$ cat src/rtl/alu_1_if.sv
// rtl/alu_1_if.sv - operand/opcode and result/flag bundle for alu_1
interface alu_1_if #(
  parameter int WIDTH = 16
);
  logic [WIDTH-1:0] inA;
  logic [WIDTH-1:0] inB;
  logic             inC;
  logic [2:0]       opc;
  logic [WIDTH-1:0] w;
  logic             zer;
  logic             neg;

  modport master (
    output inA, inB, inC, opc,
    input  w, zer, neg
  );

  modport slave (
    input  inA, inB, inC, opc,
    output w, zer, neg
  );
endinterface

$ cat src/rtl/alu_1.sv
// rtl/alu_1.sv - eight-operation ALU with registered result and zero/negative flags
module alu_1 #(
  parameter int WIDTH = 16
) (
  input  logic   clk,
  input  logic   rst,
  alu_1_if.slave bus
);

  logic [WIDTH-1:0] r_d;
  logic [WIDTH-1:0] w_q;
  logic             zer_q;
  logic             neg_q;

  always_comb begin
    r_d = '0;
    unique case (bus.opc)
      3'b000: r_d = bus.inA + bus.inB + {{(WIDTH-1){1'b0}}, bus.inC};
      3'b001: r_d = bus.inA + bus.inB;
      3'b010: r_d = bus.inA - bus.inB;
      3'b011: r_d = bus.inA & bus.inB;
      3'b100: r_d = bus.inA | bus.inB;
      3'b101: r_d = bus.inA ^ bus.inB;
      3'b110: r_d = ~bus.inA;
      3'b111: r_d = {bus.inC, bus.inA[WIDTH-1:1]};
      default: r_d = '0;
    endcase
  end

  // Flags are derived from the same R as w so they can never disagree with it.
  always_ff @(posedge clk or posedge rst) begin
    if (rst) begin
      w_q   <= '0;
      zer_q <= 1'b1;
      neg_q <= 1'b0;
    end else begin
      w_q   <= r_d;
      zer_q <= (r_d == '0);
      neg_q <= r_d[WIDTH-1];
    end
  end

  assign bus.w   = w_q;
  assign bus.zer = zer_q;
  assign bus.neg = neg_q;

endmodule

$ cat src/flat_wrapper.sv
// flat-port wrapper written by rule: the top's interface ports become plain ports
module alu_1_flat 
#(
  parameter int WIDTH = 16
)
  (clk, rst, bus_inA, bus_inB, bus_inC, bus_opc, bus_w, bus_zer, bus_neg);
  alu_1_if #(.WIDTH(WIDTH)) bus_i ();
  input  logic clk;
  input  logic rst;
  input wire logic [$bits(bus_i.inA)-1:0] bus_inA;
  input wire logic [$bits(bus_i.inB)-1:0] bus_inB;
  input wire logic [$bits(bus_i.inC)-1:0] bus_inC;
  input wire logic [$bits(bus_i.opc)-1:0] bus_opc;
  output wire logic [$bits(bus_i.w)-1:0] bus_w;
  output wire logic [$bits(bus_i.zer)-1:0] bus_zer;
  output wire logic [$bits(bus_i.neg)-1:0] bus_neg;
  assign bus_i.inA = bus_inA;
  assign bus_i.inB = bus_inB;
  assign bus_i.inC = bus_inC;
  assign bus_i.opc = bus_opc;
  assign bus_w = bus_i.w;
  assign bus_zer = bus_i.zer;
  assign bus_neg = bus_i.neg;
  alu_1 #(.WIDTH(WIDTH)) u_core (.clk(clk), .rst(rst), .bus(bus_i));
endmodule
$ cat config.mk
export PLATFORM = asap7
export DESIGN_NAME = alu_1_flat
export DESIGN_NICKNAME = d
export VERILOG_FILES = /design/src/rtl/alu_1_if.sv /design/src/rtl/alu_1.sv /design/src/flat_wrapper.sv
export SDC_FILE = /design/constraint.sdc
export NUM_CORES = 1
export LEC_CHECK = 0
export BUFFER_PORTS_ARGS = -buffer_cell BUFx3_ASAP7_75t_R
export CAP_MARGIN = 20
export CORE_UTILIZATION = 40
export CORNER = WC
export CTS_CLUSTER_DIAMETER = 30
export DETAILED_ROUTE_END_ITERATION = 10
export PLACE_DENSITY = 0.59
export SLEW_MARGIN = 10
export SYNTH_ARGS = -nofsm -noshare
export SYNTH_HDL_FRONTEND = slang
export SYNTH_SLANG_ARGS = --single-unit
$ cat constraint.sdc
# times in ps, capacitances in fF
create_clock -name clk -period 780 [get_ports clk]
set_input_delay 39 -clock clk [delete_from_list [all_inputs] [get_ports clk]]
set_output_delay 39 -clock clk [all_outputs]
set_load 2 [all_outputs]
=== Word-level counts from Yosys, hierarchy flattened ===
Cells that the tools add are included.

* Bits in registers: 18
* Logic and storage cells: 20

* Reductions and logical operators: 2
* Add/sub/neg operators: 3
* Mux-type cells: 1
* Eq/ne operators: 7
* Bitwise logic cells: 4

{| class="wikitable"
|+ Operators with widths
! cell !! count
|-
| case mux 16 bit (8 select lines) || 1
|-
| adder 16 x 1 -> 16 bit || 1
|-
| adder 16 bit || 1
|-
| bitwise AND 16 bit || 1
|-
| logical NOT 16 bit || 1
|-
| NOT 16 bit || 1
|-
| OR 16 bit || 1
|-
| subtractor 16 bit || 1
|-
| bitwise XOR 16 bit || 1
|-
| == test 3 bit, second input constant || 4
|-
| == test 3 x 2 -> 1 bit, second input constant || 2
|-
| == test 3 x 1 -> 1 bit, second input constant || 1
|-
| logical NOT 3 bit || 1
|}

=== Depth between registers and ports, before layout ===
Gate-level depths: netlist of run 1.

* Depth in word-level cells: 4
* Mapped depth: 14

=== Least setup slack after synthesis of run 1 ===
OpenSTA, ideal clock, no wires.

* Kind: input-to-reg
* Start: input port bus_inB[0]
* End: register u_core.zer_q (netlist: u_core.bus.zer)
* Required time: 744.0 ps
* Setup slack: 98.1 ps
* Data arrival time: 645.8 ps
* Stages: 13
* Cells stage by stage: BUFx3 AND2x2 FAx1 INVx1 MAJx2 OA211x2 OR4x2 NAND2x1 XNOR2x2 OR5x1 XOR2x2 AOI221x1 AND5x2

* Longest elaborated chain between the ends: 4

{| class="wikitable"
|+ RTL lines
! element !! line !! source
|-
| start, declared || flat_wrapper.sv:11 || <nowiki>input wire logic [$bits(bus_i.inB)-1:0] bus_inB;</nowiki>
|-
| adder 16 bit || alu_1.sv:18, alu_1.sv:19 ||
|-
| adder 16 x 1 -> 16 bit || alu_1.sv:18 || <nowiki>3'b000: r_d = bus.inA + bus.inB + {{(WIDTH-1){1'b0}}, bus.inC};</nowiki>
|-
| case mux 16 bit (8 select lines) (*) || alu_1.sv:17 || <nowiki>unique case (bus.opc)</nowiki>
|-
| logical NOT 16 bit (*) || alu_1.sv:38 || <nowiki>zer_q <= (r_d == '0);</nowiki>
|-
| end signal, assigned || alu_1.sv:38 ||
|-
| end, declared || alu_1.sv:12 || <nowiki>logic zer_q;</nowiki>
|}

Mark *: on every way between the ends. The rest lies on a longest branch, timed or not.

=== Worst setup path in the final report of run 1 ===
Same ends and word-level chain as after synthesis.

==> results of run 1 <==
metal layers:
layer,wire (um),part of all wire [%]
M3,744,49
M2,615,41
M4,118,7.8
M6,0,0
M7,0,0
M5,35,2.3
critical path, stage by stage:
cell	delay (ps)
BUFx3	33
AND2x2	41
FAx1	43
INVx1	35
MAJx2	53
OA211x2	56
OR4x1	71
NOR3x1	51
NAND3x1	38
OR5x1	77
XOR2x2	44
AOI221x1	33
AND5x2	64
state kept, by name, summed over array words and instances, names as in the netlist:
name	flops
u_core.bus.neg	1
u_core.bus.zer	1
u_core.bus.w	15
report_power, final:
part | switching [mW] | internal, mW | leakage [nW]
Sequential | 0.000886 | 0.0206 | 40.0
Clock | 0.00552 | 0.00638 | 5.89
Combinational | 0.0473 | 0.0463 | 623
through the flow:
stage          power, mW  utilization [%]  cell area (um2)  cells
5_1_grt            0.133             45.2             68.2    688
2_1_floorplan      0.100                -             63.2    570
3_3_place_gp       0.115             45.0             67.9    684
3_5_place_dp       0.116             45.0             67.9    684
4_1_cts            0.128             45.2             68.2    688
6_report           0.128             45.2             68.2    688
final cells by class:
| cell class | instances | area share, % |
|---|---|---|
| Tap cell | 90 | 3.85 |
| Timing Repair Buffer | 63 | 7.93 |
| Multi-Input combinational cell | 433 | 73.0 |
| Sequential cell | 17 | 9.44 |
| Clock buffer | 4 | 0.556 |
| Tie cell | 17 | 1.09 |
| Inverter | 64 | 4.12 |
kinds of logic (layout without fill, tap and decap cells):
| group | after synthesis | in the layout | share of synthesized area, % |
|---|---|---|---|
| other cells | 1 | 17 | 0.0700 |
| compound gates | 180 | 180 | 33.7 |
| xor+xnor | 53 | 53 | 13.7 |
| buf+inv | 103 | 131 | 9.89 |
| flops | 17 | 17 | 10.3 |
| simple gates | 176 | 176 | 27.1 |
| fa+ha+maj | 24 | 24 | 5.27 |
placed cells by master (no fill, tap or decap), drive strengths merged, types with 19 or more instances in the layout:
cell | synthesis | final
INV | 64 | 64
XNOR2 | 32 | 32
NAND2 | 23 | 23
AO21 | 58 | 58
OR3 | 23 | 23
BUF | 39 | 67
AND3 | 23 | 23
OA21 | 31 | 31
OR2 | 19 | 19
OA211 | 23 | 23
AND2 | 37 | 37
XOR2 | 21 | 21
MAJ | 22 | 22
how the worst max path moves through the flow:
stage	from	end	slack (ps)	cells after the start
after floorplan	bus_inB[0]	u_core.bus.zer	98	13
after global placement	bus_inB[0]	u_core.bus.zer	78	13
after detailed placement	bus_inB[0]	u_core.bus.zer	65	13
after CTS	bus_inB[0]	u_core.bus.zer	143	13
after global routing	bus_inB[0]	u_core.bus.zer	119	13
final	bus_inB[0]	u_core.bus.zer	141	13
==> results.py, run 1 <==
metrics = {
    "critical_path": {
        "crit_path_end_kind": "register",
        "required_ps": 822,
        "path_class": "in2reg",
        "path_max_fanout": 9,
        "arrival_ps": 682,
        "startpoint_type": "primary input",
    },
    "sta": {
        "slew_violations": 0,
        "relSlewSlack_pct": 53.5,
        "timing.final.crit_period_ps": 639,
        "hold_violations": 0,
        "finalSetupViolations": 0,
        "fmax_mhz": 1560,
        "final.setup.tns_ps": 0,
        "hold-worst-slack_ps": 10.4,
        "tightest_slew_ps": 149,
        "rsz0062_at_grt": "no",
        "timing.final.ws_setup_ps": 141,
        "fin_crit_sh_pct": 82.0,
    },
    "cells_and_area": {
        "layout-drive-gt1-share_pct": 44.3,
        "filler_cell_count": 829,
        "final_nets": 639,
        "area_delta_synth_final_pct": 9.19,
        "multi_input_area_um2": 49.8,
        "antennaDiodeCount": 0,
        "seqCellArea_um2": 6.44,
    },
    "route": {
        "ant_nets": 0,
        "drcViolationCount": 0,
        "drtIter0Drc": 112,
        "vias": 5305,
        "via_per_inst": 7.71,
        "wire_per_inst_um": 2.20,
        "wl_um": 1510,
        "dr.pass1.iters": 4,
    },
    "placement": {
        "port-buffer-count": 55,
        "dp.final_hpwl_um": 1210,
        "globalplace.congestion": 0.561,
        "pre_cts_slack_ps": 64.8,
    },
    "global_route": {
        "first_global_vias": 4701,
        "grtUsagem4_pct": 1.13,
        "busiest_layer": "M2",
        "grt_util_m2_pct": 20.7,
        "use_m3_pct": 17.4,
        "grt_max_degree": 28,
        "grt_usage_pct": 8.48,
        "overflow": 0,
        "grt_first_pass_wirelength_um": 2350,
    },
    "clocking": {
        "clock_path_buffers": 2,
        "hold_buffers": 0,
        "cts_tree": "built",
        "cts-htree-levels": 1,
        "clk_pin_slew_ps": 28,
        "cts_root_buf": "BUFx4",
        "cts_buffers": 3,
        "cts_setup_buffers": 0,
        "clock-sinks": 17,
        "cts_resized": 0,
    },
    "floorplan": {
        "die_w_um": 14.5,
        "io_pins": 56,
        "rows": 45,
        "dieArea_um2": 210,
        "start_util_pct": 41.4,
        "core-area_um2": 151,
        "fp.dieH_um": 14.5,
    },
    "yosys": {
        "async_flop_share_pct": 100,
        "synth_top_cell_area_share_pct": 10.3,
        "yosysTopAreaCell": "DFFASRHQNx1",
        "synth.area.top_cells": "DFFASRHQNx1 10%, AO21x1 8.0%, XNOR2x2 7.2%",
        "synth_flop_cell": "DFFASRHQNx1",
        "syn_area_per_cell_um2": 0.113,
        "synthDistinctLibCells": 49,
        "synth_commonest_cells": "63 x INVx1, 57 x AO21x1, 37 x AND2x2, 31 x OA21x2, 28 x XNOR2x2",
        "synthMostInstantiatedCell": "INVx1",
        "synthesis.area_um2": 62.5,
        "yosys_warnings": 1,
        "yosysSeqAreaShare_pct": 10.3,
        "ys_ff_latch": 17,
        "synthCells": 554,
    },
    "power": {
        "vdd_ir_drop_max_uv": 469,
        "leakagePower_nw": 668,
        "power_density_nw_per_um2": 1870,
    },
    "status": {
        "status": "completed",
    },
    "hold_path": {
        "holdCritPathClass": "in2async",
    },
    "run": {
        "cap_violations": 0,
    },
}
Power figures use the tool's default switching activity.
==> inputs of run 2 (changes only) <==
- ABC_AREA: default -> 1
- clock period: 780 -> 660 ps (I/O delays scaled with it)
==> results.py, run 2 <==
metrics = {
    "status": {
        "status": "completed",
    },
    "clocking": {
        "cts_resized": 0,
        "cts-htree-levels": 1,
        "clock_path_buffers": 2,
        "clk_pin_slew_ps": 27,
        "cts_root_buf": "BUFx4",
        "clock-sinks": 17,
        "cts_setup_buffers": 0,
        "cts_buffers": 3,
        "cts_tree": "built",
        "hold_buffers": 0,
    },
    "critical_path": {
        "crit_path_end_kind": "register",
        "path_max_fanout": 5,
        "crit_family": "simple AND/OR/NAND/NOR gates",
        "cp_num_buf_inv": 3,
        "cp_common_cell": "NAND2x1",
        "startpoint_type": "primary input",
        "slowest_delay_ps": 73,
        "path_cells": "BUFx3 > NAND2x1 > INVx1 > FAx1 > INVx1 > NAND2x1 > AOI21x1 > NAND2x1 > NAND2x1 > XOR2x2 > NOR2x1 > NAND2x1 > NOR2x1 > NAND2x1 > AOI21x1 > AOI21x1 > NAND2x1 > NOR3x1",
        "required_ps": 701,
        "worst_path_max_delay_cell": "FAx1",
        "path_class": "in2reg",
        "arrival_ps": 625,
    },
    "yosys": {
        "synthDistinctLibCells": 38,
        "synthCells": 620,
        "synth_top_cell_area_share_pct": 12.8,
        "syn_area_per_cell_um2": 0.106,
        "yosysSeqAreaShare_pct": 9.84,
        "synth_flop_cell": "DFFASRHQNx1",
        "synth.area.top_cells": "NAND2x1 13%, NOR2x1 11%, DFFASRHQNx1 9.8%",
        "async_flop_share_pct": 100,
        "ys_ff_latch": 17,
        "yosysTopAreaCell": "NAND2x1",
        "synthesis.area_um2": 65.5,
        "yosys_warnings": 1,
        "synthMostInstantiatedCell": "INVx1",
        "synth_commonest_cells": "111 x INVx1, 96 x NAND2x1, 80 x NOR2x1, 53 x AOI21x1, 50 x OAI21x1",
    },
    "power": {
        "total_power_uw": 162,
        "leakagePower_nw": 701,
        "power_density_nw_per_um2": 2200,
        "vdd_ir_drop_max_uv": 528,
    },
    "route": {
        "wl_m3_um": 736,
        "ant_nets": 0,
        "routedLengthm2_um": 595,
        "drtIter0Drc": 112,
        "drcViolationCount": 0,
        "wl_um": 1500,
        "highest_layer": "M5",
        "vias": 5197,
        "dr.pass1.iters": 4,
        "via_per_inst": 6.63,
        "wl_m4_um": 138,
        "wire_per_inst_um": 1.91,
    },
    "placement": {
        "dp.final_hpwl_um": 1320,
        "port-buffer-count": 55,
        "globalplace.congestion": 0.605,
        "dpl.cell_count": 780,
    },
    "cells_and_area": {
        "final_cell_mix": "111 x INVx1, 96 x NAND2x1, 80 x NOR2x1, 55 x BUFx3, 53 x AOI21x1",
        "area_delta_synth_final_pct": 12.0,
        "filler_cell_count": 907,
        "largest_reg_flops": 15,
        "layout-drive-gt1-share_pct": 24.8,
        "antennaDiodeCount": 0,
        "final_nets": 731,
        "final_common_cell": "INVx1",
        "fin_cells": 784,
    },
    "global_route": {
        "first_global_vias": 4858,
        "grt_max_degree": 18,
        "grt_usage_pct": 8.64,
        "grt_first_pass_wirelength_um": 2410,
        "overflow": 0,
    },
    "sta": {
        "rsz0062_at_grt": "no",
        "relSlewSlack_pct": 34.5,
        "finalSetupViolations": 0,
        "slew_violations": 0,
        "hold-worst-slack_ps": 11.4,
        "timing.final.crit_period_ps": 584,
        "fin_crit_sh_pct": 88.4,
        "final.setup.tns_ps": 0,
        "tightest_slew_ps": 210,
        "hold_violations": 0,
        "fmax_mhz": 1710,
    },
    "floorplan": {
        "die_w_um": 14.8,
        "dieArea_um2": 219,
        "start_util_pct": 40.5,
        "core-area_um2": 162,
        "fp.dieH_um": 14.8,
        "io_pins": 56,
        "rows": 47,
    },
    "run": {
        "cap_violations": 0,
    },
    "hold_path": {
        "holdCritPathClass": "in2async",
    },
}
## run 2: how the worst max path moves through the flow
stage	start	end	depth (start not counted)
CTS	bus_inA[0]	u_core.bus.zer	18
floorplan	bus_inA[0]	u_core.bus.zer	17
detailed placement	bus_inA[0]	u_core.bus.zer	18
global placement	bus_inA[0]	u_core.bus.zer	18
finish	bus_inA[0]	u_core.bus.zer	18
global route	bus_inA[0]	u_core.bus.zer	18
## run 2: final cells by class
cell class	instances	area [um2]	area share [%]
well taps	94	2.74	3.74
clock buffers	4	0.379	0.517
tie cells	17	0.744	1.01
flip-flops and latches	17	6.44	8.78
multi-input cells	471	52.3	71.3
repair buffers	67	5.69	7.75
inverters	114	5.03	6.86
## run 2: routing by layer
metal | track usage (%) | up-vias
M1 | - | 2101
M2 | 21.1 | 2802
M3 | 18.1 | 261
M4 | 1.13 | 33
M5 | 1.04 | 0
M6 | 0 | 0
M7 | 0 | -
## run 2: power by group
| group | leakage, nW | switching (mW) | internal (mW) |
|---|---|---|---|
| logic | 656 | 0.0740 | 0.0478 |
| registers | 39.8 | 0.000963 | 0.0244 |
| clock network | 5.89 | 0.00629 | 0.00754 |
## run 2: logic make-up (layout without fill, tap and decap cells)
group	after synthesis	after routing	share of synthesized area, %
compound gates	164	164	29.2
xor+xnor	41	41	10.0
fa+ha+maj	7	7	1.62
buf+inv	131	185	10.2
flops	17	17	9.84
other cells	1	17	0.0668
simple gates	259	259	39.0
## run 2: through the flow
stage / util, % / area (um2) / setup slack, ps
2_1_floorplan: - / 66.2 / 64.3
3_3_place_gp: 45.1 / 73.0 / 22.4
3_5_place_dp: 45.1 / 73.0 / 6.37
4_1_cts: 45.4 / 73.4 / 83.1
5_1_grt: 45.4 / 73.4 / 50.1
6_report: 45.4 / 73.4 / 76.4
==> inputs of run 3 (changes only) <==
- ABC_AREA: 1 -> default
- CTS_BUF_LIST: default -> BUFx16f_ASAP7_75t_R
==> results.py, run 3 (synthesized netlist as in run 1, its figures left out) <==
metrics = {
    "floorplan": {
        "core-area_um2": 151,
        "rows": 45,
        "fp.dieH_um": 14.5,
        "io_pins": 56,
        "die_w_um": 14.5,
        "start_util_pct": 41.4,
        "dieArea_um2": 210,
    },
    "placement": {
        "pre_cts_slack_ps": -9.08,
        "dpl.cell_count": 722,
        "globalplace.congestion": 0.575,
        "dp.final_hpwl_um": 1260,
        "port-buffer-count": 55,
    },
    "clocking": {
        "cts_resized": 0,
        "cts_buffers": 3,
        "clock_path_buffers": 2,
        "clock-sinks": 17,
        "cts_tree": "built",
        "clk_pin_slew_ps": 12,
        "cts_root_buf": "BUFx16f",
        "cts-htree-levels": 1,
        "hold_buffers": 0,
        "cts_setup_buffers": 0,
    },
    "sta": {
        "tightest_slew_ps": 122,
        "slew_violations": 0,
        "timing.final.crit_period_ps": 621,
        "hold-worst-slack_ps": 32.0,
        "timing.final.ws_setup_ps": 39.2,
        "fin_crit_sh_pct": 94.1,
        "relSlewSlack_pct": 61.8,
        "hold_violations": 0,
        "fmax_mhz": 1610,
        "final.setup.tns_ps": 0,
        "rsz0062_at_grt": "no",
        "finalSetupViolations": 0,
    },
    "route": {
        "ant_nets": 0,
        "vias": 5426,
        "drtIter0Drc": 134,
        "drcViolationCount": 0,
        "dr.pass1.iters": 4,
        "via_per_inst": 7.47,
        "wire_per_inst_um": 2.11,
        "wl_um": 1530,
    },
    "critical_path": {
        "arrival_ps": 636,
        "cp_common_cell": "OA211x2",
        "slowest_delay_ps": 73,
        "path_cells": "BUFx3 > AND2x4 > FAx1 > INVx1 > MAJx2 > OA211x2 > OR4x1 > OR3x1 > OA211x2 > NOR3x1 > AND5x1 > AND4x1 > AND5x2",
        "startpoint_type": "primary input",
        "worst_path_max_delay_cell": "OR4x1",
        "cp_num_buf_inv": 2,
        "crit_family": "simple AND/OR/NAND/NOR gates",
        "path_class": "in2reg",
        "path_max_fanout": 3,
        "crit_path_end_kind": "register",
        "required_ps": 675,
    },
    "global_route": {
        "grt_usage_pct": 8.71,
        "grt_max_degree": 24,
        "grt_first_pass_wirelength_um": 2420,
        "first_global_vias": 4906,
        "overflow": 0,
    },
    "power": {
        "p_int_uw": 108,
        "power_density_nw_per_um2": 2440,
        "vdd_ir_drop_max_uv": 850,
        "netSwitchingFraction_pct": 38.0,
        "leakagePower_nw": 733,
        "clkPwrFrac_pct": 18.9,
        "total_power_uw": 175,
        "sequentialPowerShare_pct": 14.6,
        "p_sw_uw": 66.5,
        "combinationalPowerShare_pct": 66.5,
    },
    "cells_and_area": {
        "final_common_cell": "INVx1",
        "layout-drive-gt1-share_pct": 47.5,
        "final_cell_mix": "64 x INVx1, 59 x BUFx3, 57 x AO21x1, 40 x BUFx2, 36 x AND2x2",
        "antennaDiodeCount": 0,
        "fin_cells": 726,
        "final_nets": 677,
        "filler_cell_count": 833,
        "largest_reg_flops": 15,
        "area_delta_synth_final_pct": 15.0,
    },
    "run": {
        "cap_violations": 0,
    },
    "hold_path": {
        "holdCritPathClass": "in2async",
    },
    "status": {
        "status": "completed",
    },
}
==> run 3: worst paths after layout <==
path	from	endpoint	slack (ps)	depth (start not counted)
max	bus_inB[0]	u_core.bus.zer	39	13
min	rst	u_core.bus.w[0]	32	3
max in group asynchronous	rst	u_core.bus.zer	566	3
min in group clk	bus_inC	u_core.bus.w[0]	63	4
==> run 3: power groups by stage <==
| stage | registers, mW | logic, mW | clock network [mW] |
|---|---|---|---|
| 2_1_floorplan | 0.0258 | 0.0926 | 0 |
| 3_3_place_gp | 0.0259 | 0.116 | 0 |
| 3_5_place_dp | 0.0259 | 0.116 | 0 |
| 4_1_cts | 0.0257 | 0.116 | 0.0335 |
| 5_1_grt | 0.0258 | 0.122 | 0.0344 |
| 6_report | 0.0256 | 0.117 | 0.0331 |
==> run 3: per-layer routing <==
layer | part of all wire (%) | routed length (um) | track usage (%)
M2 | 40 | 618 | 21.5
M3 | 47 | 728 | 17.3
M4 | 9.0 | 138 | 1.30
M5 | 3.1 | 48 | 2.00
M6 | 0 | 0 | 0
M7 | 0 | 0 | 0
==> run 3: stage by stage <==
stage,instance area (um2),util [%]
floorplan,63.3,-
global placement,70.9,47.0
detailed placement,70.9,47.0
CTS,71.9,47.6
global route,71.9,47.6
finish,71.9,47.6
==> run 3: layout make-up <==
| type | instances | area [um2] | area share, % |
|---|---|---|---|
| clock inverters | 1 | 0.0437 | 0.0609 |
| multi-input cells | 433 | 49.9 | 69.4 |
| tie cells | 17 | 0.744 | 1.03 |
| flip-flops and latches | 17 | 6.44 | 8.97 |
| well taps | 90 | 2.62 | 3.65 |
| clock buffers | 3 | 0.962 | 1.34 |
| repair buffers | 101 | 8.37 | 11.6 |
| inverters | 64 | 2.81 | 3.91 |
